### config.mk
export PLATFORM = asap7
export DESIGN_NAME = mf_disp_intf_vga_scaler
export DESIGN_NICKNAME = d
export VERILOG_FILES = /design/src/rtl/mf_disp_intf_vga_scaler.sv
export SDC_FILE = /design/constraint.sdc
export NUM_CORES = 1
export LEC_CHECK = 0
export BUFFER_PORTS_ARGS = -buffer_cell BUFx2_ASAP7_75t_R
export CORE_MARGIN = 1
export CORE_UTILIZATION = 55
export CORNER = BC
export CTS_BUF_LIST = BUFx16f_ASAP7_75t_R
export DETAILED_ROUTE_END_ITERATION = 8
export PLACE_DENSITY = 0.78
export RECOVER_POWER = 100
export SLEW_MARGIN = 20
export SYNTH_ARGS = -nofsm -noshare
export SYNTH_HDL_FRONTEND = slang
export SYNTH_SLANG_ARGS = --single-unit
export TNS_END_PERCENT = 30
### constraint.sdc
# times in ps, capacitances in fF
create_clock -name vga_clk -period 335 [get_ports vga_clk]
set_input_delay 16.75 -clock vga_clk [delete_from_list [all_inputs] [get_ports vga_clk]]
set_output_delay 16.75 -clock vga_clk [all_outputs]
set_load 2 [all_outputs]
### src/rtl/mf_disp_intf_vga_scaler.sv
// -----------------------------------------------------------------------------
// mf_disp_intf_vga_scaler
//
// VGA display interface with integer upscaling (x1..x4) of a SRC_W x SRC_H
// framebuffer. The scaled image is centred in the active area and surrounded
// by a programmable border colour. A delay line of RD_LAT cycles keeps the
// sync/colour control aligned with framebuffer read data. It also provides
// three built-in test patterns and the double-buffer frame-select handshake.
//
// Ports
//   vga_clk, resetn           pixel clock, async active-low reset
//   intf_mode_enabled         run the timing generator (0 = idle, counters held)
//   intf_mode_scale           scale factor minus one, latched per frame
//   intf_mode_test            0 off, 1 RGB bands, 2 checker, 3 gradient
//   intf_border_rgb           {r,g,b} border colour, OUT_W bits per channel
//   intf_frame_switch         request a buffer swap at the next frame end
//   intf_frame_sel            currently selected framebuffer
//   intf_frame_done           registered pulse for the last cycle of each frame
//   intf_pix_rd_vld/addr      framebuffer read strobe and address
//   intf_pix_rd_r/g/bdata     read data, valid RD_LAT cycles after the strobe
//   VGA_hsync, VGA_vsync      active-low syncs
//   VGA_red/green/blue        DAC colour outputs
// -----------------------------------------------------------------------------
module mf_disp_intf_vga_scaler #(
    parameter int H_ACTIVE = 640,
    parameter int H_FRONT  = 16,
    parameter int H_SYNC   = 96,
    parameter int H_BACK   = 48,
    parameter int V_ACTIVE = 480,
    parameter int V_FRONT  = 10,
    parameter int V_SYNC   = 2,
    parameter int V_BACK   = 33,
    parameter int SRC_W    = 320,
    parameter int SRC_H    = 200,
    parameter int ADDR_W   = 16,
    parameter int COLOR_W  = 6,
    parameter int OUT_W    = 4,
    parameter int RD_LAT   = 1
) (
    input  logic                 vga_clk,
    input  logic                 resetn,
    input  logic                 intf_mode_enabled,
    input  logic [1:0]           intf_mode_scale,
    input  logic [1:0]           intf_mode_test,
    input  logic [3*OUT_W-1:0]   intf_border_rgb,
    input  logic                 intf_frame_switch,
    output logic                 intf_frame_sel,
    output logic                 intf_frame_done,
    output logic                 intf_pix_rd_vld,
    output logic [ADDR_W-1:0]    intf_pix_rd_addr,
    input  logic [COLOR_W-1:0]   intf_pix_rd_rdata,
    input  logic [COLOR_W-1:0]   intf_pix_rd_gdata,
    input  logic [COLOR_W-1:0]   intf_pix_rd_bdata,
    output logic                 VGA_hsync,
    output logic                 VGA_vsync,
    output logic [OUT_W-1:0]     VGA_red,
    output logic [OUT_W-1:0]     VGA_green,
    output logic [OUT_W-1:0]     VGA_blue
);

    function automatic int max3(input int a, input int b, input int c);
        int m;
        m = (a > b) ? a : b;
        return (m > c) ? m : c;
    endfunction

    // Scaled extent clipped to the active area.
    function automatic int fit(input int src, input int s, input int act);
        return (src * s < act) ? src * s : act;
    endfunction

    localparam int HT = H_ACTIVE + H_FRONT + H_SYNC + H_BACK;
    localparam int VT = V_ACTIVE + V_FRONT + V_SYNC + V_BACK;
    localparam int HW = $clog2(HT);
    localparam int VW = $clog2(VT);
    localparam int XW = max3($clog2(SRC_W), 4, OUT_W);
    localparam int YW = max3($clog2(SRC_H), 4, OUT_W);

    localparam logic [HW-1:0] H_LAST   = HW'(HT - 1);
    localparam logic [VW-1:0] V_LAST   = VW'(VT - 1);
    localparam logic [HW-1:0] H_ACT    = HW'(H_ACTIVE);
    localparam logic [VW-1:0] V_ACT    = VW'(V_ACTIVE);
    localparam logic [HW-1:0] HS_START = HW'(H_ACTIVE + H_FRONT);
    localparam logic [HW-1:0] HS_END   = HW'(H_ACTIVE + H_FRONT + H_SYNC);
    localparam logic [VW-1:0] VS_START = VW'(V_ACTIVE + V_FRONT);
    localparam logic [VW-1:0] VS_END   = VW'(V_ACTIVE + V_FRONT + V_SYNC);
    localparam logic [YW-1:0] BAND_1   = YW'(SRC_H / 3);
    localparam logic [YW-1:0] BAND_2   = YW'(2 * SRC_H / 3);

    // Window bounds per scale setting, fully resolved at elaboration so the
    // datapath is a 4-entry constant lookup.
    localparam int X_LO [4] = '{(H_ACTIVE - fit(SRC_W, 1, H_ACTIVE)) / 2,
                                (H_ACTIVE - fit(SRC_W, 2, H_ACTIVE)) / 2,
                                (H_ACTIVE - fit(SRC_W, 3, H_ACTIVE)) / 2,
                                (H_ACTIVE - fit(SRC_W, 4, H_ACTIVE)) / 2};
    localparam int Y_LO [4] = '{(V_ACTIVE - fit(SRC_H, 1, V_ACTIVE)) / 2,
                                (V_ACTIVE - fit(SRC_H, 2, V_ACTIVE)) / 2,
                                (V_ACTIVE - fit(SRC_H, 3, V_ACTIVE)) / 2,
                                (V_ACTIVE - fit(SRC_H, 4, V_ACTIVE)) / 2};
    localparam int X_HI [4] = '{X_LO[0] + fit(SRC_W, 1, H_ACTIVE),
                                X_LO[1] + fit(SRC_W, 2, H_ACTIVE),
                                X_LO[2] + fit(SRC_W, 3, H_ACTIVE),
                                X_LO[3] + fit(SRC_W, 4, H_ACTIVE)};
    localparam int Y_HI [4] = '{Y_LO[0] + fit(SRC_H, 1, V_ACTIVE),
                                Y_LO[1] + fit(SRC_H, 2, V_ACTIVE),
                                Y_LO[2] + fit(SRC_H, 3, V_ACTIVE),
                                Y_LO[3] + fit(SRC_H, 4, V_ACTIVE)};

    typedef enum logic [1:0] {
        TEST_OFF      = 2'd0,
        TEST_BANDS    = 2'd1,
        TEST_CHECKER  = 2'd2,
        TEST_GRADIENT = 2'd3
    } test_e;

    // Per-pixel control that must travel alongside the framebuffer read.
    typedef struct packed {
        logic          window;
        logic          border;
        logic          blank;
        logic          hsync;
        logic          vsync;
        logic [XW-1:0] src_x;
        logic [YW-1:0] src_y;
        test_e         test;
    } pix_ctl_t;

    localparam pix_ctl_t CTL_IDLE = '{window: 1'b0, border: 1'b0, blank: 1'b1,
                                      hsync: 1'b1, vsync: 1'b1, src_x: '0,
                                      src_y: '0, test: TEST_OFF};

    logic              en;
    logic [HW-1:0]     h_cnt;
    logic [VW-1:0]     v_cnt;
    logic              frame_end;
    logic              line_end;
    logic [1:0]        scale_q;
    test_e             test_q;
    logic [HW-1:0]     x_lo, x_hi;
    logic [VW-1:0]     y_lo, y_hi;
    logic              in_cols, in_rows, active, window;
    logic [1:0]        x_sub, y_sub;
    logic [XW-1:0]     src_x;
    logic [YW-1:0]     src_y;
    logic [ADDR_W-1:0] row_base;
    logic              pending;
    pix_ctl_t          ctl_now, ctl_out;
    pix_ctl_t          ctl_pipe [RD_LAT];
    logic [3*OUT_W-1:0] rgb_next;

    assign en        = intf_mode_enabled;
    assign line_end  = (h_cnt == H_LAST);
    assign frame_end = en && line_end && (v_cnt == V_LAST);

    // ------------------------------------------------------------------ timing
    always_ff @(posedge vga_clk or negedge resetn) begin
        // NOTE: sequential state uses non-blocking assignments so every
        // register samples the pre-edge values regardless of process order.
        if (!resetn) begin
            h_cnt <= '0;
            v_cnt <= '0;
        end else if (!en) begin
            h_cnt <= '0;
            v_cnt <= '0;
        end else if (line_end) begin
            h_cnt <= '0;
            v_cnt <= (v_cnt == V_LAST) ? '0 : v_cnt + 1'b1;
        end else begin
            h_cnt <= h_cnt + 1'b1;
        end
    end

    // Mode is frozen for the whole frame; tracks the inputs while idle.
    always_ff @(posedge vga_clk or negedge resetn) begin
        if (!resetn) begin
            scale_q <= 2'd0;
            test_q  <= TEST_OFF;
        end else if (!en || frame_end) begin
            scale_q <= intf_mode_scale;
            test_q  <= test_e'(intf_mode_test);
        end
    end

    // ------------------------------------------------------------------ window
    always_comb begin
        x_lo    = HW'(X_LO[scale_q]);
        x_hi    = HW'(X_HI[scale_q]);
        y_lo    = VW'(Y_LO[scale_q]);
        y_hi    = VW'(Y_HI[scale_q]);
        in_cols = (h_cnt >= x_lo) && (h_cnt < x_hi);
        in_rows = (v_cnt >= y_lo) && (v_cnt < y_hi);
        active  = en && (h_cnt < H_ACT) && (v_cnt < V_ACT);
        window  = en && in_cols && in_rows;
    end

    // Horizontal source stepping: each source pixel is held for S cycles.
    // Cleared outside the window so every window line starts at column 0.
    always_ff @(posedge vga_clk or negedge resetn) begin
        if (!resetn) begin
            x_sub <= 2'd0;
            src_x <= '0;
        end else if (!window) begin
            x_sub <= 2'd0;
            src_x <= '0;
        end else if (x_sub == scale_q) begin
            x_sub <= 2'd0;
            src_x <= src_x + 1'b1;
        end else begin
            x_sub <= x_sub + 1'b1;
        end
    end

    // Vertical source stepping, advanced at the end of each window row.
    always_ff @(posedge vga_clk or negedge resetn) begin
        if (!resetn) begin
            y_sub    <= 2'd0;
            src_y    <= '0;
            row_base <= '0;
        end else if (!en || frame_end) begin
            y_sub    <= 2'd0;
            src_y    <= '0;
            row_base <= '0;
        end else if (line_end && in_rows) begin
            if (y_sub == scale_q) begin
                y_sub    <= 2'd0;
                src_y    <= src_y + 1'b1;
                row_base <= row_base + ADDR_W'(SRC_W);
            end else begin
                y_sub <= y_sub + 1'b1;
            end
        end
    end

    assign intf_pix_rd_vld  = window && (test_q == TEST_OFF);
    assign intf_pix_rd_addr = row_base + ADDR_W'(src_x);

    // ------------------------------------------------------- latency alignment
    always_comb begin
        ctl_now        = CTL_IDLE;
        ctl_now.window = window;
        ctl_now.border = active && !window;
        ctl_now.blank  = !active;
        ctl_now.hsync  = !(en && (h_cnt >= HS_START) && (h_cnt < HS_END));
        ctl_now.vsync  = !(en && (v_cnt >= VS_START) && (v_cnt < VS_END));
        ctl_now.src_x  = src_x;
        ctl_now.src_y  = src_y;
        ctl_now.test   = test_q;
    end

    always_ff @(posedge vga_clk or negedge resetn) begin
        // NOTE: the delay line is reset to the idle pixel so that a reset
        // mid-frame discards in-flight control instead of leaking it to pins.
        if (!resetn) begin
            for (int i = 0; i < RD_LAT; i++) ctl_pipe[i] <= CTL_IDLE;
        end else begin
            ctl_pipe[0] <= ctl_now;
            for (int i = 1; i < RD_LAT; i++) ctl_pipe[i] <= ctl_pipe[i-1];
        end
    end

    assign ctl_out = ctl_pipe[RD_LAT-1];

    // ------------------------------------------------------------ colour select
    always_comb begin
        // NOTE: default first so every path assigns rgb_next and no latch forms.
        rgb_next = '0;
        if (ctl_out.blank) begin
            rgb_next = '0;
        end else if (ctl_out.border) begin
            rgb_next = intf_border_rgb;
        end else if (ctl_out.window) begin
            unique case (ctl_out.test)
                TEST_OFF: rgb_next = {intf_pix_rd_rdata[COLOR_W-1 -: OUT_W],
                                      intf_pix_rd_gdata[COLOR_W-1 -: OUT_W],
                                      intf_pix_rd_bdata[COLOR_W-1 -: OUT_W]};
                TEST_BANDS: begin
                    if (ctl_out.src_y < BAND_1)
                        rgb_next = {{OUT_W{1'b1}}, {OUT_W{1'b0}}, {OUT_W{1'b0}}};
                    else if (ctl_out.src_y < BAND_2)
                        rgb_next = {{OUT_W{1'b0}}, {OUT_W{1'b1}}, {OUT_W{1'b0}}};
                    else
                        rgb_next = {{OUT_W{1'b0}}, {OUT_W{1'b0}}, {OUT_W{1'b1}}};
                end
                TEST_CHECKER:
                    rgb_next = (ctl_out.src_x[3] ^ ctl_out.src_y[3]) ? '1 : '0;
                TEST_GRADIENT:
                    rgb_next = {ctl_out.src_x[OUT_W-1:0], ctl_out.src_y[OUT_W-1:0],
                                {OUT_W{1'b0}}};
            endcase
        end
    end

    always_ff @(posedge vga_clk or negedge resetn) begin
        if (!resetn) begin
            VGA_hsync <= 1'b1;
            VGA_vsync <= 1'b1;
            VGA_red   <= '0;
            VGA_green <= '0;
            VGA_blue  <= '0;
        end else begin
            VGA_hsync <= ctl_out.hsync;
            VGA_vsync <= ctl_out.vsync;
            {VGA_red, VGA_green, VGA_blue} <= rgb_next;
        end
    end

    // -------------------------------------------------- frame select handshake
    // A request in the frame-end cycle itself is honoured without waiting for
    // the pending flag; while idle there is no frame end, so swap at once.
    always_ff @(posedge vga_clk or negedge resetn) begin
        if (!resetn) begin
            pending         <= 1'b0;
            intf_frame_sel  <= 1'b0;
            intf_frame_done <= 1'b0;
        end else begin
            intf_frame_done <= frame_end;
            if ((!en || frame_end) && (pending || intf_frame_switch)) begin
                intf_frame_sel <= !intf_frame_sel;
                pending        <= 1'b0;
            end else if (intf_frame_switch) begin
                pending <= 1'b1;
            end
        end
    end

    // Only the top OUT_W bits of each read channel drive the DAC.
    if (COLOR_W > OUT_W) begin : g_lsb_sink
        logic unused_lsbs;
        assign unused_lsbs = ^{intf_pix_rd_rdata[COLOR_W-OUT_W-1:0],
                               intf_pix_rd_gdata[COLOR_W-OUT_W-1:0],
                               intf_pix_rd_bdata[COLOR_W-OUT_W-1:0]};
    end

endmodule

### After elaboration in Yosys (flattened, before gate mapping)

Index checks and enable logic that the tools add are counted.
W data, S select, Z words.

| storage, ports and cells | value |
|---|---|
| register bits | 97 |
| input bits | 38 |
| output and inout bits | 33 |
| word-level logic and storage cells | 126 |

| operators by class | value |
|---|---|
| $add $sub $neg | 8 |
| order comparisons | 13 |
| equality and inequality tests | 9 |
| muxes and demuxes | 39 |
| bitwise operators | 2 |
| reduce and logical (&&, ||, !) cells | 30 |

Operator list:

| kind | number |
|---|---|
| $bmux W32 S2 | 4 |
| $mux W10 | 13 |
| $mux W12 | 5 |
| $mux W16 | 3 |
| $pmux W12 S4 | 1 |
| $mux W8 | 4 |
| $add A10 B1 Y10 const B | 2 |
| $eq A10 B10 Y1 const B | 2 |
| $ge A10 B10 Y1 | 2 |
| $lt A10 B10 Y1 | 2 |
| $lt A10 B10 Y1 const B | 2 |
| $lt A10 B9 Y1 const B | 2 |
| $mux W9 | 2 |
| $add A16 B9 Y16 | 1 |
| $add A16 B9 Y16 const B | 1 |
| $logic_and A1 B1 Y1 | 16 |
| $ge A10 B10 Y1 const B | 1 |
| $ge A10 B9 Y1 const B | 1 |
| $mux W2 | 5 |
| $add A9 B1 Y9 const B | 1 |
| $add A8 B1 Y8 const B | 1 |
| $lt A8 B7 Y1 const B | 1 |
| $lt A8 B8 Y1 const B | 1 |
| $logic_not A1 Y1 | 6 |
| other kinds (13) | 22 |

### Longest topological paths before layout

Gate-level depths: netlist (run 1).

| logic depth | value |
|---|---|
| word-level depth | 10 |
| depth in mapped cells | 10 |
| depth with buffers taken out | 6 |

### Worst setup path after synthesis (run 1)

Ideal clock, no wire load.

| path | value |
|---|---|
| path type | register to register |
| from | reg v_cnt[6] |
| to | reg src_x[5] |
| library setup time | 14.7 ps |
| arrival | 222.2 ps |
| required time | 320.3 ps |
| path slack | 98.1 ps |
| cell stages (with the launch flop) | 10 |
| path buffers | 3 |
| clock period less this slack | 236.9 ps |
| cell sequence | DFFASRHQNx1 -> INVx1 -> OR4x1 -> AO32x1 -> BUFx3 -> OR2x2 -> BUFx6f -> AND4x2 -> BUFx6f -> AND3x4 |

RTL lines:

| element | line | source |
|---|---|---|
| from (decl) | 134 | `logic [VW-1:0] v_cnt;` |
| from (signal assigned) | 167 | `v_cnt <= (v_cnt == V_LAST) ? '0 : v_cnt + 1'b1;` |
| to (signal assigned) | 207 | `src_x <= src_x + 1'b1;` |
| to (decl) | 143 | `logic [XW-1:0] src_x;` |

### Final worst setup path (run 1)

| path | value |
|---|---|
| from | reg scale_q[1] |
| to | out intf_pix_rd_vld |

| between the ends | value |
|---|---|
| longest elaborated chain between the ends | 9 |
| elaborated cells on any way between the ends | 23 |
| classes of those cells | order compare: 5; mux: 12; bitwise: 1; reduce/logical: 5 |

RTL lines:

| element | line | source |
|---|---|---|
| from (decl) | 137 | `logic [1:0] scale_q;` |
| from (signal assigned) | 179 | `scale_q <= intf_mode_scale;` |
| $not A2 Y3 (implied by the code) * | -- |  |
| $ge A3 B3 Y1 (implied by the code), or another cell as far along | -- |  |
| $mux W10 (on tied branches) (2 in series) | 186, 187 |  |
| $ge A10 B10 Y1 or $lt A10 B10 Y1 (tied branches) | 190 | `in_cols = (h_cnt >= x_lo) && (h_cnt < x_hi);` |
| $logic_and A1 B1 Y1 | 190 |  |
| $logic_and A1 B1 Y1 | 193 | `window = en && in_cols && in_rows;` |
| $logic_and A1 B1 Y1 * | 193 |  |
| $logic_and A1 B1 Y1 * | 234 | `assign intf_pix_rd_vld = window && (test_q == TEST_OFF);` |
| to (decl) | 49 | `output logic intf_pix_rd_vld,` |

Every way passes the cells marked *; elsewhere a longest branch is shown, timed or not.

==> results of run 1 <==
[metal layers]
| layer | global-route usage | part of all wire | up-vias |
|---|---|---|---|
| M3 | 0.202 | 0.54 | 322 |
| M1 | - | - | 1964 |
| M5 | 0.0217 | 0.018 | 0 |
| M4 | 0.0233 | 0.089 | 35 |
| M7 | 0 | 0 | - |
| M2 | 0.202 | 0.35 | 2891 |
| M6 | 0 | 0 | 0 |
[power groups by stage]
stage	Combinational [mW]	Clock (mW)	Sequential, mW
global route	0.0972	0.433	0.270
floorplan	0.0699	0	0.270
finish	0.0924	0.418	0.269
global placement	0.0894	0	0.273
CTS	0.0933	0.421	0.269
detailed placement	0.0904	0	0.274
[Yosys cell counts (3+ instances only)]
cell	number	area (µm²)
OR2x2	13	1.14
AND2x2	34	2.97
AOI21x1	4	0.467
OA211x2	4	0.467
NAND2x1	27	2.36
AND5x1	6	0.700
OR4x1	13	1.33
AO221x1	11	1.60
AO22x1	8	1.05
AND3x4	3	0.612
NOR2x1	16	1.40
BUFx3	4	0.350
AND4x1	8	0.816
BUFx6f	5	0.729
OR3x1	25	2.19
AO31x2	6	1.40
XOR2x2	11	1.76
XNOR2x2	16	2.57
DFFASRHQNx1	91	34.5
MAJx2	3	0.394
AO21x1	26	2.27
AND3x1	27	2.36
OA21x2	11	1.12
OAI22x1	6	0.875
AO21x2	4	0.408
OAI21x1	16	1.87
BUFx2	19	1.39
AO32x1	5	0.583
INVx1	73	3.19
OR5x1	8	0.933
[worst register-to-register path, stage delays in order, from the launching register on]
cell         delay, ps
DFFASRHQNx1         70
INVx1               21
OA211x2             27
AO221x1             26
AOI21x1             11
BUFx2               37
NAND3x1             52
OAI22x1             26
[layout make-up]
cell class                      instances  share of cell area
Clock inverter                          7             0.00495
Timing Repair Buffer                   76              0.0627
Sequential cell                        91               0.390
Multi-Input combinational cell        322               0.400
Tie cell                               91              0.0450
Inverter                               73              0.0361
Clock buffer                            9              0.0327
Tap cell                               86              0.0284
[through the flow]
stage / setup slack (ps) / hold WS [ps]
2_1_floorplan: 98.1 / -9.04
3_3_place_gp: 59.0 / 31.0
3_5_place_dp: 56.5 / 31.3
4_1_cts: 15.4 / 3.72
5_1_grt: 4.41 / 1.78
6_report: 14.4 / 1.72
[repair_timing]
action | in CTS | in global routing
hold buffers | 9 | 0
setup endpoints to repair | 0 | 0
endpoints found under the hold margin | 9 | 0
[sequential cells by signal (all words and copies together), names as in the netlist, 2 cells and up]
signal     count
ctl_out       19
h_cnt         10
row_base      10
v_cnt         10
src_x          9
src_y          8
VGA_blue       4
VGA_green      4
VGA_red        4
scale_q        2
test_q         2
x_sub          2
y_sub          2
[worst max-delay path by stage]
| stage | start | to | cells after the start |
|---|---|---|---|
| after floorplan | v_cnt[6]$_DFFE_PN0P_ | src_x[5]$_DFFE_PN0P_ | 9 |
| after global placement | scale_q[1]$_DFFE_PN0P_ | intf_pix_rd_vld | 7 |
| after detailed placement | scale_q[1]$_DFFE_PN0P_ | intf_pix_rd_vld | 7 |
| after CTS | scale_q[1]$_DFFE_PN0P_ | intf_pix_rd_vld | 7 |
| after global routing | scale_q[1]$_DFFE_PN0P_ | intf_pix_rd_vld | 7 |
| final | scale_q[1]$_DFFE_PN0P_ | intf_pix_rd_vld | 7 |
[cell families (layout without fill, tap and decap cells)]
logic type | count (synthesis) | after routing | share of synthesized area
simple gates | 186 | 186 | 0.234
compound gates | 105 | 105 | 0.170
buf+inv | 102 | 165 | 0.0761
flops | 91 | 91 | 0.455
xor+xnor | 28 | 28 | 0.0594
fa+ha+maj | 3 | 3 | 0.00519
other cells | 1 | 91 | 0.000576
==> impl_results.md, run 1 <==
- Int Pwr: ~0.55 mW
- Clk pwr share: 0.536
- Post-DP HPWL: 1020 µm
- Drt total wl: 1410 µm
- Total global-route track usage: 0.0925
- Post-route ant nets: 0
- Fillers: roughly 670
- Die width: approximately 14 µm
- Gr ovfl total: 0
- Final number of setup-violating endpoints: 0
- Sequential-to-total area share from yosys stat: 0.455
- CTS tree: done
- Crit-path slowest cell: DFFASRHQNx1
- Most frequent cells in the layout: DFFASRHQNx1 (91), TIEHIx1 (91), BUFx2 (76)
- Inst Count DP: 730
- # DRC: 0
- Later-pin clock latency in the skew report: approximately 38 ps
- Worst path bufs/invs: 1
- HP Class: input pin to async pin
- Slowest stage delay, CP: 68 ps
- Global-route wire length before repair: ~2300 µm
- Mapped Area: 75.9 µm²
- Pwr Total: 0.779 mW
- Core Area: 136 µm²
- CP Class: register to output pin
- Final Skew: 3.12 ps
- RSZ-0062 raised after global routing: false
- DRT iter0 DRCs: between 150 and 200
- Max Fclk: 3120 MHz
- Finished Cell Area: roughly 90 µm²
- Area growth, synth to finish: 16.5%
- Worst path required time: 318 ps
- Startpoint Class: register
- Detailed Routing Iterations Pass 1: 4
- IR Drop Worst-Case VDD: 3.99 mV
- Logic gate share of total power: 0.119
- Slew Viols, Final: 0
- M4 wire len: 125 µm
- Max H-tree Level: 3
- Hold Fails Final Rpt: 0
- Worst-margin pin slew: 176 ps
- Syn avg cell area: 0.147 µm²
- Worst-path clk slew: between 10 and 15 ps
- Placement Cell Area: roughly 85 µm²
- TritonCTS buffer count: 9
- Pin count of the biggest net entering global routing: 48
- Ys flop type: DFFASRHQNx1
- R2R depth: 7
- Share of cells above drive strength 1: 0.302
- Pleak: 42.6 nW
- Post-layout util: 0.650
- IO Pins: 71
- Post-CTS Setup Inserts: 0
- Rel. slew slack: 0.449
- Status: completed
- Ys Warns: 1
- Clk sinks: 91
- Number of global-route vias before repair: 4863
- Root Buffer: BUFx16f
- Area of the multi-input gates: 35.4 µm²
- Initial core utilization: 0.558
- Gp weighted congestion: 0.555
- M3 wire length: about 760 µm
- Sw Share: 0.295
- Vias per inst: 6.90
- RR Endpoint: row_base[7]$_DFFE_PN0P_
- IO Port Bufs: 64
- Worst-path maximum fanout: 14
- Post-layout min period: between 300 and 400 ps
- DRT M2 WL: 493 µm
- Avg WL per Cell: 1.86 µm
- Reg2reg setup slack: 49 ps
- Register area: between 30 and 40 µm²
- Die height: 13.7 µm
- Final Instance Count excl. Fillers: 755
- Distinct cell type count after synthesis: 39
- N_diodes: 0
- Max cap viols: 0
- Post_cts resized: 0
- Power Density: 8820 nW/µm²
- CP arrival: 304 ps
- Nets: roughly 700
- Via count: approximately 5200
- RR Startpoint: scale_q[0]$_DFFE_PN0P_
- Fin Setup TNS: 0 ps
- Family with the most delay on the worst path: simple AND/OR/NAND/NOR gates
- Async SR Flop Fraction: 1.00
- Reg power frac: 0.345
- Switching power of the nets: 0.230 mW
- Row cnt: 43
- Critical Path End Type: output pin
- Clock buffer depth: 2
- Synth Instances: 516
- Total die area: around 190 µm²
- Crit path cell chain: NAND2x2 > AO21x1 > AO32x1 > OR2x2 > AND4x2 > AND3x1 > BUFx2
- Synth Register Bits: between 90 and 100
- Tcrit/Tclk final: 0.957
No activity file was read; power rests on OpenSTA's default activity.
==> inputs of run 2 (changes only) <==
==> constraint.sdc (replaced) <==
# times in ps, capacitances in fF
create_clock -name vga_clk -period 335 [get_ports vga_clk]
set_input_delay 16.75 -clock vga_clk [delete_from_list [all_inputs] [get_ports vga_clk]]
set_output_delay 16.75 -clock vga_clk [all_outputs]
set_load 1 [all_outputs]
==> run 2 against run 1 <==
Register-to-register slack hardly changed. Sequential share of layout area about the same. Non-clock buffer count unchanged. Count of clock-buffer cells in the layout unchanged. Die area unchanged. Final cell count did not move. Utilization hardly changed. Setup slack gained 4.3 ps. Critical path type unchanged. Critical endpoint unchanged. Largest power group unchanged. Highest routed layer unchanged.
==> impl_results.md, run 2 (same netlist as run 1, synthesis figures left out) <==
- Status: completed (unchanged)
- Post-layout util: 0.650 (about the same)
- Crit path cell chain: NAND2x2 > AO21x1 > AO32x1 > OR2x2 > AND4x2 > AND3x1 > BUFx2 (unchanged)
- Gp weighted congestion: 0.567 (was 0.555)
- Clock buffer depth: 2 (unchanged)
- Total die area: 189 µm² (unchanged)
- Initial core utilization: 0.558 (unchanged)
- Finished Cell Area: 88.4 µm² (about the same)
- Area growth, synth to finish: 16.5% (about the same)
- Pleak: 42.6 nW (about the same)
- Worst-margin pin slew: 185 ps (was 176 ps)
- Int Pwr: 0.551 mW (was 0.550 mW)
- Fin Setup TNS: 0 ps (unchanged)
- IO Pins: 71 (unchanged)
- RSZ-0062 raised after global routing: false (unchanged)
- N_diodes: 0 (unchanged)
- IR Drop Worst-Case VDD: 4.41 mV (was 3.99 mV)
- Largest register FFs: 19 (unchanged)
- M4 wire len: 119 µm (was 125 µm)
- Gr ovfl total: 0 (unchanged)
- Root Buffer: BUFx16f (unchanged)
- Core Area: 136 µm² (unchanged)
- Worst-path maximum fanout: 14 (unchanged)
- Crit-path slowest cell: DFFASRHQNx1 (unchanged)
- Drt total wl: 1390 µm (was 1410 µm)
- Origin of the worst setup path: scale_q[1]$_DFFE_PN0P_ (unchanged)
- Worst path required time: 318 ps (about the same)
- # DRC: 0 (unchanged)
- TritonCTS buffer count: 9 (unchanged)
- M3 wire length: 719 µm (was 762 µm)
- Post-route ant nets: 0 (unchanged)
- Max cap viols: 0 (unchanged)
- Placement Cell Area: 84.7 µm² (unchanged)
- IO Port Bufs: 64 (unchanged)
- Via count: 5210 (was 5212)
- Inst Count DP: 730 (unchanged)
- Sw Share: 0.293 (was 0.295)
- Slowest stage delay, CP: 68 ps (about the same)
- Post-CTS Setup Inserts: 0 (unchanged)
- Critical Path End Type: output pin (unchanged)
- Number of global-route vias before repair: 4852 (was 4863)
- Worst-path clk slew: 9 ps (was 11 ps)
- DRT M2 WL: 511 µm (was 493 µm)
- Final Instance Count excl. Fillers: 755 (unchanged)
- Row cnt: 43 (unchanged)
- Slack of the critical path: 18.6 ps (was 14.4 ps)
- CP arrival: 300 ps (was 304 ps)
- Logic gate share of total power: 0.115 (was 0.119)
- Startpoint Class: register (unchanged)
- Post-DP HPWL: 1010 µm (was 1020 µm)
- Pwr Total: 0.779 mW (about the same)
- Post-layout min period: 316 ps (was 321 ps)
- Rel. slew slack: 0.422 (was 0.449)
- Final Skew: 3.40 ps (was 3.12 ps)
- Total global-route track usage: 0.0909 (was 0.0925)
- Slew Viols, Final: 0 (unchanged)
- Tcrit/Tclk final: 0.944 (was 0.957)
- Vias per inst: 6.90 (about the same)
- Global-route wire length before repair: 2280 µm (was 2320 µm)
- Setup WS pre-CTS: 58.1 ps (was 56.5 ps)
- Most frequent cells in the layout: DFFASRHQNx1 (91), TIEHIx1 (91), BUFx2 (76) (unchanged)
- Clk pwr share: 0.540 (was 0.536)
- Clk sinks: 91 (unchanged)
- HP Class: input pin to async pin (unchanged)
- DRT iter0 DRCs: 98 (was 176)
- CTS tree: done (unchanged)
- Share of cells above drive strength 1: 0.300 (was 0.302)
- Fin Hold WS: 4.93 ps (was 1.72 ps)
- Die width: 13.7 µm (unchanged)
- Max Fclk: 3160 MHz (was 3120 MHz)
- Power Density: 8810 nW/µm² (was 8820 nW/µm²)
- Later-pin clock latency in the skew report: 38 ps (about the same)
- Pin count of the biggest net entering global routing: 50 (was 48)
- Reg power frac: 0.345 (about the same)
- CP Class: register to output pin (unchanged)
- Nets: 702 (unchanged)
- Switching power of the nets: 0.228 mW (was 0.230 mW)
- Max H-tree Level: 3 (unchanged)
- Die height: 13.7 µm (unchanged)
- Final number of setup-violating endpoints: 0 (unchanged)
- Hold Fails Final Rpt: 0 (unchanged)
- Avg WL per Cell: 1.84 µm (was 1.86 µm)
- Detailed Routing Iterations Pass 1: 4 (unchanged)
- RR Startpoint: v_cnt[7]$_DFFE_PN0P_ (was scale_q[0]$_DFFE_PN0P_)
[run 2: changes by cell type in the layout (fill, tap and decap cells not counted)]
cell   before  now
INVx2       5    2
INVx1      74   75
INVx3       0    2
[run 2: timing repair]
action                    4_1_cts  5_1_grt
hold endpoints to repair        9        0
resized for setup               0        0
hold buffers                    9        0
[run 2: power groups by stage]
stage | registers, mW | clock network, mW | logic (mW)
CTS | 0.269 | 0.424 | 0.0908
global placement | 0.273 | 0 | 0.0875
finish | 0.269 | 0.420 | 0.0898
floorplan | 0.270 | 0 | 0.0680
detailed placement | 0.274 | 0 | 0.0882
global route | 0.269 | 0.438 | 0.0943
[run 2: final cells by class]
cell class	instances	area, µm²
clock buffers	9	2.89
clock inverters	7	0.452
fillers	685	47.6
inverters	73	3.19
multi-input cells	322	35.4
flip-flops and latches	91	34.5
well taps	86	2.51
tie cells	91	3.98
repair buffers	76	5.54
[run 2: path summary, 6_finish.rpt]
path / slack [ps] / cells after the start / to
max in group asynchronous: 207 / 2 / pending$_DFFE_PN0P_
worst max register to register: 51 / 7 / src_y[2]$_DFFE_PN0P_
worst min-delay path: 5 / 1 / VGA_red[1]$_DFF_PN0_
min in group vga_clk: 5 / 3 / VGA_red[0]$_DFF_PN0_
worst max-delay path: 19 / 7 / intf_pix_rd_vld
worst min register to register: 31 / 1 / VGA_vsync$_DFF_PN1_
[run 2: critical path: cells and delay by family (launching register included)]
| family | cells | cell delay (ps) |
|---|---|---|
| AND/OR/NAND/NOR | 4 | 125 |
| flip-flops | 1 | 68 |
| AO/OA/AOI/OAI | 2 | 49 |
| buffers and inverters | 1 | 14 |
[run 2: routing by layer]
metal	vias to the layer above	global-route usage	part of all wire
M1	1963	-	-
M2	2923	0.201	0.37
M3	288	0.193	0.52
M4	36	0.0194	0.086
M5	0	0.0298	0.026
M6	0	0	0
M7	-	0	0
==> inputs of run 3 (changes only) <==
--- a/config.mk
+++ b/config.mk
@@ -10,8 +10,9 @@
 export CORE_UTILIZATION = 55
 export CORNER = BC
 export CTS_BUF_LIST = BUFx16f_ASAP7_75t_R
+export CTS_CLUSTER_SIZE = 28
 export DETAILED_ROUTE_END_ITERATION = 8
-export PLACE_DENSITY = 0.78
+export PLACE_DENSITY_LB_ADDON = 0.1
 export RECOVER_POWER = 100
 export SLEW_MARGIN = 20
 export SYNTH_ARGS = -nofsm -noshare
==> run 3 against run 2 <==
Flip-flop and latch count unchanged. Critical path depth is the same. Non-clock buffer count is 4 higher. Worst hold slack worse by 0.55 ps.
==> impl_results.md, run 3 (same netlist as run 1, synthesis figures left out) <==
- Status: completed (unchanged)
- Final Skew: 3.32 ps (was 3.40 ps)
- Critical Path End Type: output pin (unchanged)
- Row cnt: 43 (unchanged)
- Sw Share: 0.300 (was 0.293)
- Max cap viols: 0 (unchanged)
- TritonCTS buffer count: 9 (unchanged)
- Gp weighted congestion: 0.569 (was 0.567)
- Clk pwr share: 0.544 (was 0.540)
- Pin count of the biggest net entering global routing: 53 (was 50)
- Post-layout util: 0.655 (was 0.650)
- Slew Viols, Final: 0 (unchanged)
- Post-layout min period: 321 ps (was 316 ps)
- Tcrit/Tclk final: 0.958 (was 0.944)
- Final number of setup-violating endpoints: 0 (unchanged)
- IR Drop Worst-Case VDD: 3.78 mV (was 4.41 mV)
- Detailed Routing Iterations Pass 1: 4 (unchanged)
- Worst path required time: 318 ps (about the same)
- Area growth, synth to finish: 17.4% (was 16.5%)
- Vias per inst: 6.80 (was 6.90)
- Setup WS pre-CTS: 52.4 ps (was 58.1 ps)
- Int Pwr: 0.554 mW (was 0.551 mW)
- Max H-tree Level: 3 (unchanged)
- Fin Setup TNS: 0 ps (unchanged)
- CP Class: register to output pin (unchanged)
- Placement Cell Area: 84.8 µm² (was 84.7 µm²)
- Reg power frac: 0.338 (was 0.345)
- Share of cells above drive strength 1: 0.308 (was 0.300)
- Post-DP HPWL: 997 µm (was 1010 µm)
- Startpoint Class: register (unchanged)
- Slowest stage delay, CP: 71 ps (was 68 ps)
- Finished Cell Area: 89.1 µm² (was 88.4 µm²)
- Avg WL per Cell: 1.80 µm (was 1.84 µm)
- Most frequent cells in the layout: DFFASRHQNx1 (91), TIEHIx1 (91), BUFx2 (76) (unchanged)
- Via count: 5162 (was 5210)
- Core Area: 136 µm² (unchanged)
- Largest register FFs: 19 (unchanged)
- Crit-path slowest cell: DFFASRHQNx1 (unchanged)
- Switching power of the nets: 0.237 mW (was 0.228 mW)
- Post_cts resized: 0 (unchanged)
- Number of global-route vias before repair: 4954 (was 4852)
- Total global-route track usage: 0.0902 (was 0.0909)
- Global-route wire length before repair: 2240 µm (was 2280 µm)
- Worst-path maximum fanout: 14 (unchanged)
- Total die area: 189 µm² (unchanged)
- Hold Fails Final Rpt: 0 (unchanged)
- Die width: 13.7 µm (unchanged)
- Die height: 13.7 µm (unchanged)
- HP Class: input pin to register (was input pin to async pin)
- Pleak: 43.1 nW (was 42.6 nW)
- Crit path cell chain: NAND2x2 > AO21x1 > AO32x1 > OR2x2 > AND4x2 > AND3x1 > BUFx2 (unchanged)
- Later-pin clock latency in the skew report: 39 ps (was 38 ps)
- RSZ-0062 raised after global routing: false (unchanged)
- Clk sinks: 91 (unchanged)
- Logic gate share of total power: 0.119 (was 0.115)
- Worst-path clk slew: 10 ps (was 9 ps)
- Rel. slew slack: 0.423 (was 0.422)
- CP arrival: 304 ps (was 300 ps)
- Power Density: 8880 nW/µm² (was 8810 nW/µm²)
- DRT iter0 DRCs: 134 (was 98)
- N_diodes: 0 (unchanged)
- # DRC: 0 (unchanged)
- IO Pins: 71 (unchanged)
- Slack of the critical path: 14.2 ps (was 18.6 ps)
- IO Port Bufs: 64 (unchanged)
- Max Fclk: 3120 MHz (was 3160 MHz)
- Drt total wl: 1370 µm (was 1390 µm)
- Root Buffer: BUFx16f (unchanged)
- CTS tree: done (unchanged)
- Initial core utilization: 0.558 (unchanged)
- Worst-margin pin slew: 185 ps (about the same)
- Gr ovfl total: 0 (unchanged)
- Nets: 706 (was 702)
- Post-route ant nets: 0 (unchanged)
- Clock buffer depth: 2 (unchanged)
## run 3: cell types whose count changed in the layout (fill, tap and decap cells not counted), sizes merged
cell and change:
BUF +4, CKINVDC +1, INV -1
## run 3: routing by layer
layer,wire (µm),up-vias,track usage
M4,113,36,0.0219
M2,525,2894,0.203
M7,0,-,0
M6,0,0,0
M5,33,0,0.0298
M1,-,1971,-
M3,693,261,0.187
## run 3: critical path, delay by kind of cell (launching register included)
family | cells | cell delay (ps)
flip-flops | 1 | 71
AND/OR/NAND/NOR | 4 | 127
AO/OA/AOI/OAI | 2 | 48
buffers and inverters | 1 | 15
## run 3: timing repair
action / CTS / global route
hold buffers: 9 / 0
setup buffers: 0 / 3
setup endpoints to repair: 0 / 1
hold endpoints to repair: 9 / 0
## run 3: worst paths after layout
check / endpoint / slack (ps) / startpoint / depth (start not counted)
max: intf_pix_rd_vld / 14 / scale_q[0]$_DFFE_PN0P_ / 7
min: VGA_blue[0]$_DFF_PN0_ / 4 / intf_border_rgb[0] / 3
max reg2reg: row_base[10]$_DFFE_PN0P_ / 50 / scale_q[0]$_DFFE_PN0P_ / 7
min reg2reg: VGA_hsync$_DFF_PN1_ / 29 / ctl_out[20]$_DFF_PN1_ / 1
max in group asynchronous: row_base[13]$_DFFE_PN0P_ / 200 / resetn / 2
min in group asynchronous: VGA_blue[0]$_DFF_PN0_ / 9 / resetn / 1
## run 3: per-stage QoR
stage,cells,hold WS [ps],total power [mW]
global placement,731,31.2,0.361
global route,759,1.85,0.814
floorplan,606,-9.04,0.337
CTS,756,2.60,0.795
detailed placement,731,31.1,0.362
finish,759,4.38,0.792
## run 3: cell type report
type | instances | area (µm²)
fillers | 727 | 46.9
multi-input cells | 322 | 35.4
flip-flops and latches | 91 | 34.5
repair buffers | 80 | 5.95
tie cells | 91 | 3.98
inverters | 73 | 3.19
clock buffers | 9 | 2.89
well taps | 86 | 2.51
clock inverters | 7 | 0.729
## run 3: power groups by stage
stage	combinational (mW)	sequential, mW	clock (mW)
global placement	0.0878	0.274	0
global route	0.0989	0.268	0.447
floorplan	0.0680	0.270	0
CTS	0.0910	0.269	0.435
finish	0.0939	0.267	0.431
detailed placement	0.0884	0.274	0
